==> config.mk <==
export PLATFORM = asap7
export DESIGN_NAME = layer_serializer
export DESIGN_NICKNAME = d
export VERILOG_FILES = /design/src/rtl/nn_stream_pkg.sv /design/src/rtl/layer_serializer.sv
export SDC_FILE = /design/constraint.sdc
export NUM_CORES = 1
export LEC_CHECK = 0
export BUFFER_PORTS_ARGS = -buffer_cell BUFx2_ASAP7_75t_R
export CELL_PAD_IN_SITES_DETAIL_PLACEMENT = 1
export CELL_PAD_IN_SITES_GLOBAL_PLACEMENT = 2
export CORE_MARGIN = 1.2
export CORE_UTILIZATION = 39
export CORNER = BC
export CTS_CLUSTER_SIZE = 25
export DETAILED_ROUTE_END_ITERATION = 8
export GPL_TIMING_DRIVEN = 0
export PLACE_DENSITY_LB_ADDON = 0.1
export SETUP_SLACK_MARGIN = 2.0
export SYNTH_ARGS = -nofsm -noshare
export SYNTH_HDL_FRONTEND = slang
export SYNTH_SLANG_ARGS = --single-unit
export TNS_END_PERCENT = 50
==> constraint.sdc <==
# times in ps, capacitances in fF
create_clock -name clk -period 560 [get_ports clk]
set_clock_uncertainty 5 [all_clocks]
set_input_delay 112 -clock clk [delete_from_list [all_inputs] [get_ports clk]]
set_output_delay 112 -clock clk [all_outputs]
set_load 3 [all_outputs]
==> src/rtl/nn_stream_pkg.sv <==
// nn_stream_pkg
//   Shared definitions for the streaming layer pipeline: the serializer
//   state encoding and the meaning of the pause/freeze control levels
//   that both the serializer and the neuron side agree on.
package nn_stream_pkg;

    typedef enum logic [1:0] {
        SER_IDLE   = 2'd0,
        SER_STREAM = 2'd1,
        SER_DRAIN  = 2'd2,
        SER_FROZEN = 2'd3
    } ser_state_t;

    // pause: downstream accumulators hold while asserted.
    localparam logic PAUSE_HOLD     = 1'b1;
    localparam logic PAUSE_RUN      = 1'b0;
    // freeze: downstream results are final, neurons hold outputs.
    localparam logic FREEZE_HOLD    = 1'b1;
    localparam logic FREEZE_RELEASE = 1'b0;

endpackage

==> src/rtl/layer_serializer.sv <==
// layer_serializer
//   Captures one layer's packed result bus and broadcasts it one element
//   per cycle to the next streaming layer, then waits a drain period and
//   freezes the downstream layer.
//
// Ports
//   clk, rst_n       clock (rising edge), synchronous active-low reset
//   in_valid/in_ready  frame handshake; in_ready is decoded from state
//   in_data          packed frame, element i at [DATA_WIDTH*i +: DATA_WIDTH]
//   hold             bubble request, only honored while streaming
//   stream_data      element broadcast to the downstream layer
//   pause            1 = stream_data not valid this cycle
//   freeze           1 = downstream results final
//   frame_done       one-cycle pulse on entry to FROZEN
module layer_serializer
    import nn_stream_pkg::*;
#(
    parameter int NUM_ELEM     = 10,
    parameter int DATA_WIDTH   = 16,
    parameter int DRAIN_CYCLES = 3
) (
    input  logic                           clk,
    input  logic                           rst_n,
    input  logic                           in_valid,
    output logic                           in_ready,
    input  logic [NUM_ELEM*DATA_WIDTH-1:0] in_data,
    input  logic                           hold,
    output logic [DATA_WIDTH-1:0]          stream_data,
    output logic                           pause,
    output logic                           freeze,
    output logic                           frame_done
);

    localparam int IDX_W      = (NUM_ELEM > 1) ? $clog2(NUM_ELEM) : 1;
    localparam int DRAIN_W    = (DRAIN_CYCLES > 1) ? $clog2(DRAIN_CYCLES) : 1;
    localparam int DRAIN_LAST = (DRAIN_CYCLES > 0) ? DRAIN_CYCLES - 1 : 0;

    ser_state_t                    state_q, state_d;
    logic [NUM_ELEM*DATA_WIDTH-1:0] frame_q;
    logic [IDX_W-1:0]              index_q, index_nxt;
    logic [DRAIN_W-1:0]            drain_q;
    logic [DATA_WIDTH-1:0]         data_q;
    logic                          pause_q, freeze_q, done_q;

    logic accept, step, last_elem, drain_end;
    logic pause_d, freeze_d, done_d;

    assign accept    = in_valid && in_ready;
    assign step      = (state_q == SER_STREAM) && !hold;
    assign last_elem = (index_q == IDX_W'(NUM_ELEM - 1));
    assign drain_end = (drain_q == DRAIN_W'(DRAIN_LAST));
    assign index_nxt = last_elem ? index_q : index_q + 1'b1;

    // State register.
    // NOTE: sequential state uses non-blocking assignments only, so every
    // register samples pre-edge values regardless of block ordering.
    always_ff @(posedge clk) begin
        if (!rst_n) state_q <= SER_IDLE;
        else        state_q <= state_d;
    end

    // Next-state logic.
    // NOTE: state_d gets a default first so no path leaves it unassigned,
    // which would otherwise infer a latch.
    always_comb begin
        state_d = state_q;
        unique case (state_q)
            SER_IDLE, SER_FROZEN: if (accept) state_d = SER_STREAM;
            SER_STREAM: if (step && last_elem)
                state_d = (DRAIN_CYCLES > 0) ? SER_DRAIN : SER_FROZEN;
            SER_DRAIN:  if (drain_end) state_d = SER_FROZEN;
            default:    state_d = SER_IDLE;
        endcase
    end

    // Output decode: in_ready is combinational, the rest are next values
    // for the output registers. hold folds into pause in its own cycle.
    always_comb begin
        in_ready = rst_n && ((state_q == SER_IDLE) || (state_q == SER_FROZEN));
        pause    = pause_q | ((state_q == SER_STREAM) && hold);
        pause_d  = (state_d == SER_STREAM) ? PAUSE_RUN : PAUSE_HOLD;
        freeze_d = (state_d == SER_FROZEN) ? FREEZE_HOLD : FREEZE_RELEASE;
        done_d   = (state_d == SER_FROZEN) && (state_q != SER_FROZEN);
    end

    // Datapath and registered outputs.
    // NOTE: frame_q carries no reset; it is only read after a handshake
    // has loaded it, so resetting it would buy nothing.
    always_ff @(posedge clk) begin
        if (accept) frame_q <= in_data;
    end

    always_ff @(posedge clk) begin
        if (!rst_n) begin
            index_q  <= '0;
            drain_q  <= '0;
            data_q   <= '0;
            pause_q  <= PAUSE_HOLD;
            freeze_q <= FREEZE_RELEASE;
            done_q   <= 1'b0;
        end else begin
            pause_q  <= pause_d;
            freeze_q <= freeze_d;
            done_q   <= done_d;
            // Counter restarts on every DRAIN entry.
            drain_q  <= (state_q == SER_DRAIN && state_d == SER_DRAIN)
                        ? drain_q + 1'b1 : '0;
            if (accept) begin
                index_q <= '0;
                data_q  <= in_data[DATA_WIDTH-1:0];
            end else if (step && !last_elem) begin
                index_q <= index_nxt;
                data_q  <= frame_q[DATA_WIDTH*int'(index_nxt) +: DATA_WIDTH];
            end
        end
    end

    assign stream_data = data_q;
    assign freeze      = freeze_q;
    assign frame_done  = done_q;

endmodule

==> results of run 1 <==
[worst paths after layout]
check / to / cells after the start / slack [ps]
max: pause / 4 / 260
min: frame_q[6] / 1 / 31
max reg2reg: stream_data[14] / 7 / 326
min reg2reg: frame_q[6] / 1 / 31
[cells in the final DEF (no fill, tap or decap), types with 2 or more instances in the layout]
cell type | Yosys | layout
OA211x2_ASAP7_75t_R | 22 | 22
BUFx3_ASAP7_75t_R | 22 | 22
AND2x2_ASAP7_75t_R | 73 | 73
BUFx6f_ASAP7_75t_R | 5 | 5
AO222x2_ASAP7_75t_R | 22 | 22
BUFx4f_ASAP7_75t_R | 0 | 4
AOI211x1_ASAP7_75t_R | 4 | 4
INVx1_ASAP7_75t_R | 96 | 96
OA22x2_ASAP7_75t_R | 23 | 23
AO221x1_ASAP7_75t_R | 5 | 5
OA21x2_ASAP7_75t_R | 43 | 43
BUFx2_ASAP7_75t_R | 39 | 228
OA222x2_ASAP7_75t_R | 4 | 4
OR3x1_ASAP7_75t_R | 8 | 8
OR2x2_ASAP7_75t_R | 11 | 11
XNOR2x2_ASAP7_75t_R | 4 | 4
DFFHQNx1_ASAP7_75t_R | 187 | 187
INVx5_ASAP7_75t_R | 0 | 2
BUFx12_ASAP7_75t_R | 0 | 2
OAI22x1_ASAP7_75t_R | 11 | 11
AOI21x1_ASAP7_75t_R | 8 | 8
AND4x1_ASAP7_75t_R | 2 | 2
AND3x1_ASAP7_75t_R | 21 | 21
NOR2x1_ASAP7_75t_R | 96 | 96
NAND2x1_ASAP7_75t_R | 22 | 22
AO21x1_ASAP7_75t_R | 168 | 168
BUFx10_ASAP7_75t_R | 0 | 16
[state kept, by name, summed over array words and instances, names as in the netlist]
signal       cells
freeze           1
frame_q        160
index_q          4
frame_done       1
drain_q          2
state_q          2
stream_data     16
pause_q          1
[metal layers]
metal  global-route usage [%]  up-vias  share of wire, %
M5                      2.978        0               4.0
M1                          -     3467                 -
M7                          0        -                 0
M3                      18.79      488                44
M6                          0        0                 0
M2                      24.37     4772                44
M4                      3.025      117               7.7
[worst register-to-register path: cells and delay by family, from the launching register on]
family / cells / stage delay (ps)
AND/OR/NAND/NOR: 2 / 54
AO/OA/AOI/OAI: 2 / 46
buffers and inverters: 3 / 69
flip-flops: 1 / 50
[power by group]
group	leakage [nW]	internal (W)	switching [W]	total, W
clock	4.89	0.000250	0.000188	0.000438
combinational	54.6	0.000150	0.000118	0.000268
sequential	29.3	0.000627	0.0000473	0.000674
total	88.8	0.00103	0.000354	0.00138
[cell type report]
class / instances / share of cell area, %
Inverter: 98 / 3.044
Clock inverter: 2 / 0.1435
Timing Repair Buffer: 183 / 9.377
Tap cell: 128 / 2.623
Buffer: 66 / 3.863
Clock buffer: 30 / 3.638
Sequential cell: 187 / 38.33
Multi-Input combinational cell: 554 / 38.98
[cell families after synthesis]
kind of cell             Yosys count  synth area share, %
buffers and inverters            164                8.202
flip-flops                       187                45.51
XOR/XNOR                           4               0.5354
AND/OR/NAND/NOR                  237                17.47
AO/OA/AOI/OAI                    312                28.17
adder cells (fa/ha/maj)            1               0.1095
[metrics by stage]
stage	cells	hold WS, ps	cell area (µm²)	power, W	utilization [%]
2_1_floorplan	905	29.40	119.8	0.0008961	-
3_3_place_gp	1216	30.19	136.9	0.0009564	45.42
3_5_place_dp	1216	30.73	136.9	0.0009574	45.42
4_1_cts	1248	30.97	142.3	0.001386	47.20
5_1_grt	1248	31.57	142.3	0.001417	47.20
6_report	1248	30.75	142.3	0.001381	47.20
==> summary by stage, run 1 <==
Detailed routing
Once detail routing completed, the nets flagged for antenna violations numbered 0. The routed layout has 8844 vias. The remaining design rule violation count is 0. The M3 layer wire length in the routed design is 1454 µm. Using the TritonRoute via totals, the vias-per-cell ratio works out to 7.087. The first detailed-routing pass ran for 4 iterations.

Dividing the detail-routed wire length by the instance count gives 2.619 µm. After the first detailed-routing iteration, the DRC count stood at 190. In the final routing, the length of wire on M2 measures 1430 µm.

After detailed routing, the total wire length is 3269 µm. The detailed-routed wire length on M4 is 251 µm.

Setup path
Together, buffers and inverters on the worst path number 2. Along the worst path, the maximum fanout reaches 6. The worst path required time is 443 ps. Walking the worst path, the cells encountered are INVx1, OR3x1, NAND2x1, BUFx2. The worst setup path is launched from a register. For this run, the slowest stage of the critical path takes 52 ps. The launch point of the worst path is state_q[1]. The worst reg2reg path startpoint is index_q[3].

The kind of critical path is reg -> out. The largest individual stage delay along the critical path comes from the cell DFFHQNx1_ASAP7_75t_R. Among cell families on the critical path, the largest total delay comes from flip-flops. STA classifies the critical path endpoint as an output port. The arrival time at the worst endpoint is 183 ps.

Global route
The first-pass GRT wire length is 4764 µm. Entering global routing, the biggest net connects 17 pins. Global routing used 10.05% of the available tracks across all layers.

For this run the aggregate overflow at the end of global routing stands at 0. The via count of the first global-routing pass came to 8509.

Yosys
Counting every instance in the synthesized netlist gives 905. The net count after synthesis is 1069. Counting flops and latches in the post-synthesis netlist gives 187. For this run, the number of Yosys warnings is 1. After synthesis, the netlist uses 32 different library cells. The most used standard cell by instance count after synthesis is DFFHQNx1_ASAP7_75t_R. Counting flops with an async set or reset pin after synthesis yields a share of 0%. After synthesis, the mean cell area works out to 0.1324 µm². In the post-synthesis netlist, the biggest area contributors are DFFHQNx1_ASAP7_75t_R, AO21x1_ASAP7_75t_R, NOR2x1_ASAP7_75t_R.

The synthesized netlist occupies a cell area of 119.8 µm². The most used flip-flop cell after synthesis is DFFHQNx1_ASAP7_75t_R. After synthesis, the largest area contributor takes up 45.51% of total cell area. After synthesis, flip-flops and latches occupy 45.51% of the total area. In the synthesized netlist, the cells that appear most often are DFFHQNx1_ASAP7_75t_R, AO21x1_ASAP7_75t_R, INVx1_ASAP7_75t_R, NOR2x1_ASAP7_75t_R, AND2x2_ASAP7_75t_R.

The synthesized design spends more area on one cell type than any other, namely DFFHQNx1_ASAP7_75t_R.

Clocking
The number of clock buffers added by TritonCTS is 17. Clock-pin slew was measured on the worst setup and hold paths at 14 ps. The number of setup buffers added after CTS is 0. The tree is rooted in a BUFx4_ASAP7_75t_R. TritonCTS built the clock tree. The clock passes through at most 2 buffers. The maximum level of the CTS H-tree is 4.

The later pin in the worst-skew pair is clocked with a latency of 66 ps. Post-CTS repair changed the size of 0 cells. The number of clock sinks is 187.

For this design, the CTS-stage hold fixing added 0 buffers.

STA
Measured against its own limit, the worst slew margin works out to 83.81%. For the final routed database, the setup TNS stands at 0 ps. The final max-slew violation count is 0.

The count of endpoints failing setup in the final report is 0. The measured slew at the worst slew-check pin is 51.80 ps. The period utilization is 53.63%. The hold violation total from the final report came to 0.

The worst path setup slack after routing is 259.7 ps. The worst path needs 300.3 ps of the cycle, external delays included. The achievable clock frequency is 3.330 GHz.

Setup repair after global routing left no endpoint under its margin.

Placed design
After legalization and detailed placement, the total HPWL measured 2553 µm. The worst setup slack after placement is 262.6 ps. In this run the tool buffered the top-level ports with 183 buffer cells. The congestion estimate from routability-driven global placement came to 0.5656.

Run status
The run finished with clean final reports.

Die
The floorplan core area is 301.4 µm². The height of the die is 19.93 µm. The die footprint is 397.1 µm². The horizontal die dimension is 19.93 µm. The placement row count is 64. For this configuration, the core starts out at a cell density of 39.75%.

The I/O pin total is 184.

Min path
In this run the most critical hold path is launched from frame_q[6]. The worst hold path belongs to the class reg -> reg.

Finish
The final layout contains 1271 nets. Relative to the synthesized area, the layout overhead comes to 18.74%. The footprint of the flip-flops and latches is 54.53 µm². Counting the fill cells in the layout gives 2028. The count of inserted antenna diode cells is 0. The footprint of the multi-input gates is 55.46 µm². The share of final-layout standard cells stronger than drive strength 1 is 43.66%.

Power
For this design the ratio of total power to cell area is 9704 nW/µm². Across the VDD grid, the largest voltage drop is 2362 µV. The static power due to leakage is 88.80 nW.

Flow run
Across the run, the number of max-cap violations was 0.
Power figures use the tool's default switching activity.
==> inputs of run 2 (changes only) <==
Settings changed: CORE_UTILIZATION 39 to 33.
Clock period 560 ps to 250 ps, I/O delays scaled along.
==> run 2 against run 1 <==
Sequential power up 120%. First-iteration DRC count rose by 8.9%. Count of clock-buffer cells in the layout shrank 5. Routed wire length rose by 11%. Critical path type unchanged. Highest routed layer unchanged.
==> summary by stage, run 2 (same netlist as run 1, synthesis figures left out) <==
Detailed routing
The remaining design rule violation count came to 0 (unchanged). The average via count per standard cell is 6.793 (-4.1%). The M3 layer wire length in the routed design is 1677 µm (+15%). The routed wire length per instance was 2.643 µm (+0.90%). The remaining antenna violation count is 0 (unchanged). The detailed-routing wirelength on M2 is 1603 µm (+12%).

The total iterations of the first detailed-routing run is 5 (+1). The total wirelength of the detailed-routed design is 3626 µm (+11%). The via count came to 9320 (+5.4%). The number of DRC markers in iteration 0 is 207 (+8.9%).

The detailed-routed wire length on M4 is 234 µm (-6.8%).

Placed design
The count of input and output buffers is 183 (unchanged). The worst setup slack after placement came to 14.62 ps (-248.0 ps). The sum of net half-perimeters after detailed placement is 2778 µm (+8.8%). The placer's final routability congestion estimate is 0.5549 (-1.9%). The placed instance count is 1228 (+0.99%).

Run status
The flow ran to the end, and the final reports show no timing, DRC or antenna violations.

Global route
The total routing resource utilization after global routing was 9.471% (-0.58 points). The sum of overflow across all layers after global routing came to 0 (unchanged). The via count of the first global-routing pass is 9150 (+7.5%).

The largest net degree at the start of global routing was 17 (unchanged). The first-pass GRT wire length is 5232 µm (+9.8%).

Min path
The tightest min-delay check is of the in -> reg type.

Die
The placement row count came to 70 (+9.4%). The die footprint is 460.3 µm² (+16%). The height of the die is 21.45 µm (+7.7%). The I/O pin total was 184 (unchanged). The starting utilization of the core area is 33.35% (-6.4 points). The horizontal die dimension is 21.45 µm (+7.7%). The floorplan core area is 359.3 µm² (+19%).

STA
The hold violation total from the final report is 0 (unchanged). The worst slew margin relative to its limit was 84.15% (+0.34 points). Setup repair after global routing left no endpoint under its margin. The shortest clock period the worst path allows after layout is 235.4 ps.

The final critical path takes up 94.18% of the cycle. The measured slew at the worst slew-check pin is 50.72 ps (-1.076 ps). The final max-slew violation count came to 0 (unchanged).

The achievable clock frequency is 4.247 GHz. The count of endpoints failing setup in the final report is 0 (unchanged). The worst path setup slack after routing was 14.55 ps (-245.1 ps).

The setup TNS after final layout is 0 ps (unchanged).

Power
The areal power density over the cells was 20830 nW/µm² (+110%). The static power due to leakage is 93.76 nW (+5.6%). The worst IR drop on VDD is 4852 µV (+110%).

Finish
Compared with the post-synthesis result, the final layout area differs by 25.87%. The final-layout fill cell count is 2304 (+14%). The fraction of the core area covered by cells at the end of the flow came to 41.98% (-5.2 points).

The post-layout net count is 1383 (+8.8%). The most flop-heavy register is frame_q. The final cell count without fillers is 1372 (+9.9%). In the layout the commonest cells are BUFx2_ASAP7_75t_R, DFFHQNx1_ASAP7_75t_R, AO21x1_ASAP7_75t_R, INVx1_ASAP7_75t_R, NOR2x1_ASAP7_75t_R.

The commonest non-fill, non-tap cell in the layout is BUFx2_ASAP7_75t_R. The count of inserted antenna diode cells is 0 (unchanged). The share of final-layout standard cells stronger than drive strength 1 is 48.86% (+5.2 points). The number of flip-flops under the largest register name was 160 (unchanged).

Clocking
The number of buffers inserted during clock tree synthesis is 17 (unchanged). The cell at the root of the clock tree is BUFx4_ASAP7_75t_R. The largest buffer count on any clock path was 2 (unchanged).

The clock latency on the worst-skew pair is 66 ps (about the same). The clock tree from TritonCTS is built. The post-CTS clock slew at the launch and capture registers of the worst setup and hold paths was 15 ps (about the same).

The maximum level of the CTS H-tree is 4 (unchanged). The number of clock sinks is 187 (unchanged).

Setup path
The worst setup path is launched from a register. The maximum net fanout on the critical path is 6 (unchanged). The type of destination of the critical path is an output port.

The arrival time at the worst endpoint is 180 ps (-3 ps). The critical path is of the reg -> out type. The worst path required time came to 195 ps (-248 ps).

Flow run
The number of maximum-capacitance violations was 0 (unchanged).
run 2: what timing repair did:
item                                    in CTS  in global routing
setup buffers                                0                  0
hold buffers                                99                 13
endpoints found under the setup margin       0                  1
gates resized for setup                      0                  1
hold endpoints to repair                    92                 13
run 2: routing by layer:
metal  GRT usage (%)  share of wire, %  vias up
M7                 0                 0        -
M6                 0                 0        0
M5             2.348               3.0        0
M4             3.169               6.5      120
M3             18.69                46      401
M2             21.93                44     5108
M1                 -                 -     3691
run 2: path summary, 6_finish.rpt:
path	slack, ps	to	cells past startpoint	start
worst max-delay path	15	pause	4	state_q[1]
worst min-delay path	3	frame_q[128]	3	in_data[128]
worst max register to register	16	stream_data[14]	7	index_q[3]
worst min register to register	31	frame_q[3]	1	frame_q[3]
run 2: worst max-delay path: stages (launching register included):
cell and delay (ps):
DFFHQNx2_ASAP7_75t_R 51, INVx1_ASAP7_75t_R 14, OR3x1_ASAP7_75t_R 24, NAND2x1_ASAP7_75t_R 8, BUFx2_ASAP7_75t_R 17
run 2: metrics by stage:
stage	hold WS, ps	instance area, µm²	total power (W)
floorplan	29.40	119.8	0.002007
global placement	30.37	137.2	0.002149
detailed placement	30.65	137.2	0.002151
CTS	0.05191	149.9	0.003156
global route	0.07821	150.8	0.003227
finish	3.347	150.8	0.003142
run 2: report_power, final:
| group | internal (W) | switching, W | leakage [nW] |
|---|---|---|---|
| sequential | 0.00140 | 0.000109 | 29.3 |
| clock | 0.000545 | 0.000443 | 4.94 |
| combinational | 0.000365 | 0.000278 | 59.5 |
| total | 0.00231 | 0.000829 | 93.8 |
run 2: layout make-up:
cell class | count | area [µm²] | share of cell area [%]
repair buffers | 295 | 21.51 | 14.26
clock inverters | 7 | 0.5832 | 0.3867
flip-flops and latches | 187 | 54.54 | 36.17
clock buffers | 25 | 4.811 | 3.190
multi-input cells | 554 | 55.46 | 36.77
plain buffers | 66 | 5.497 | 3.645
inverters | 98 | 4.330 | 2.871
well taps | 140 | 4.082 | 2.707
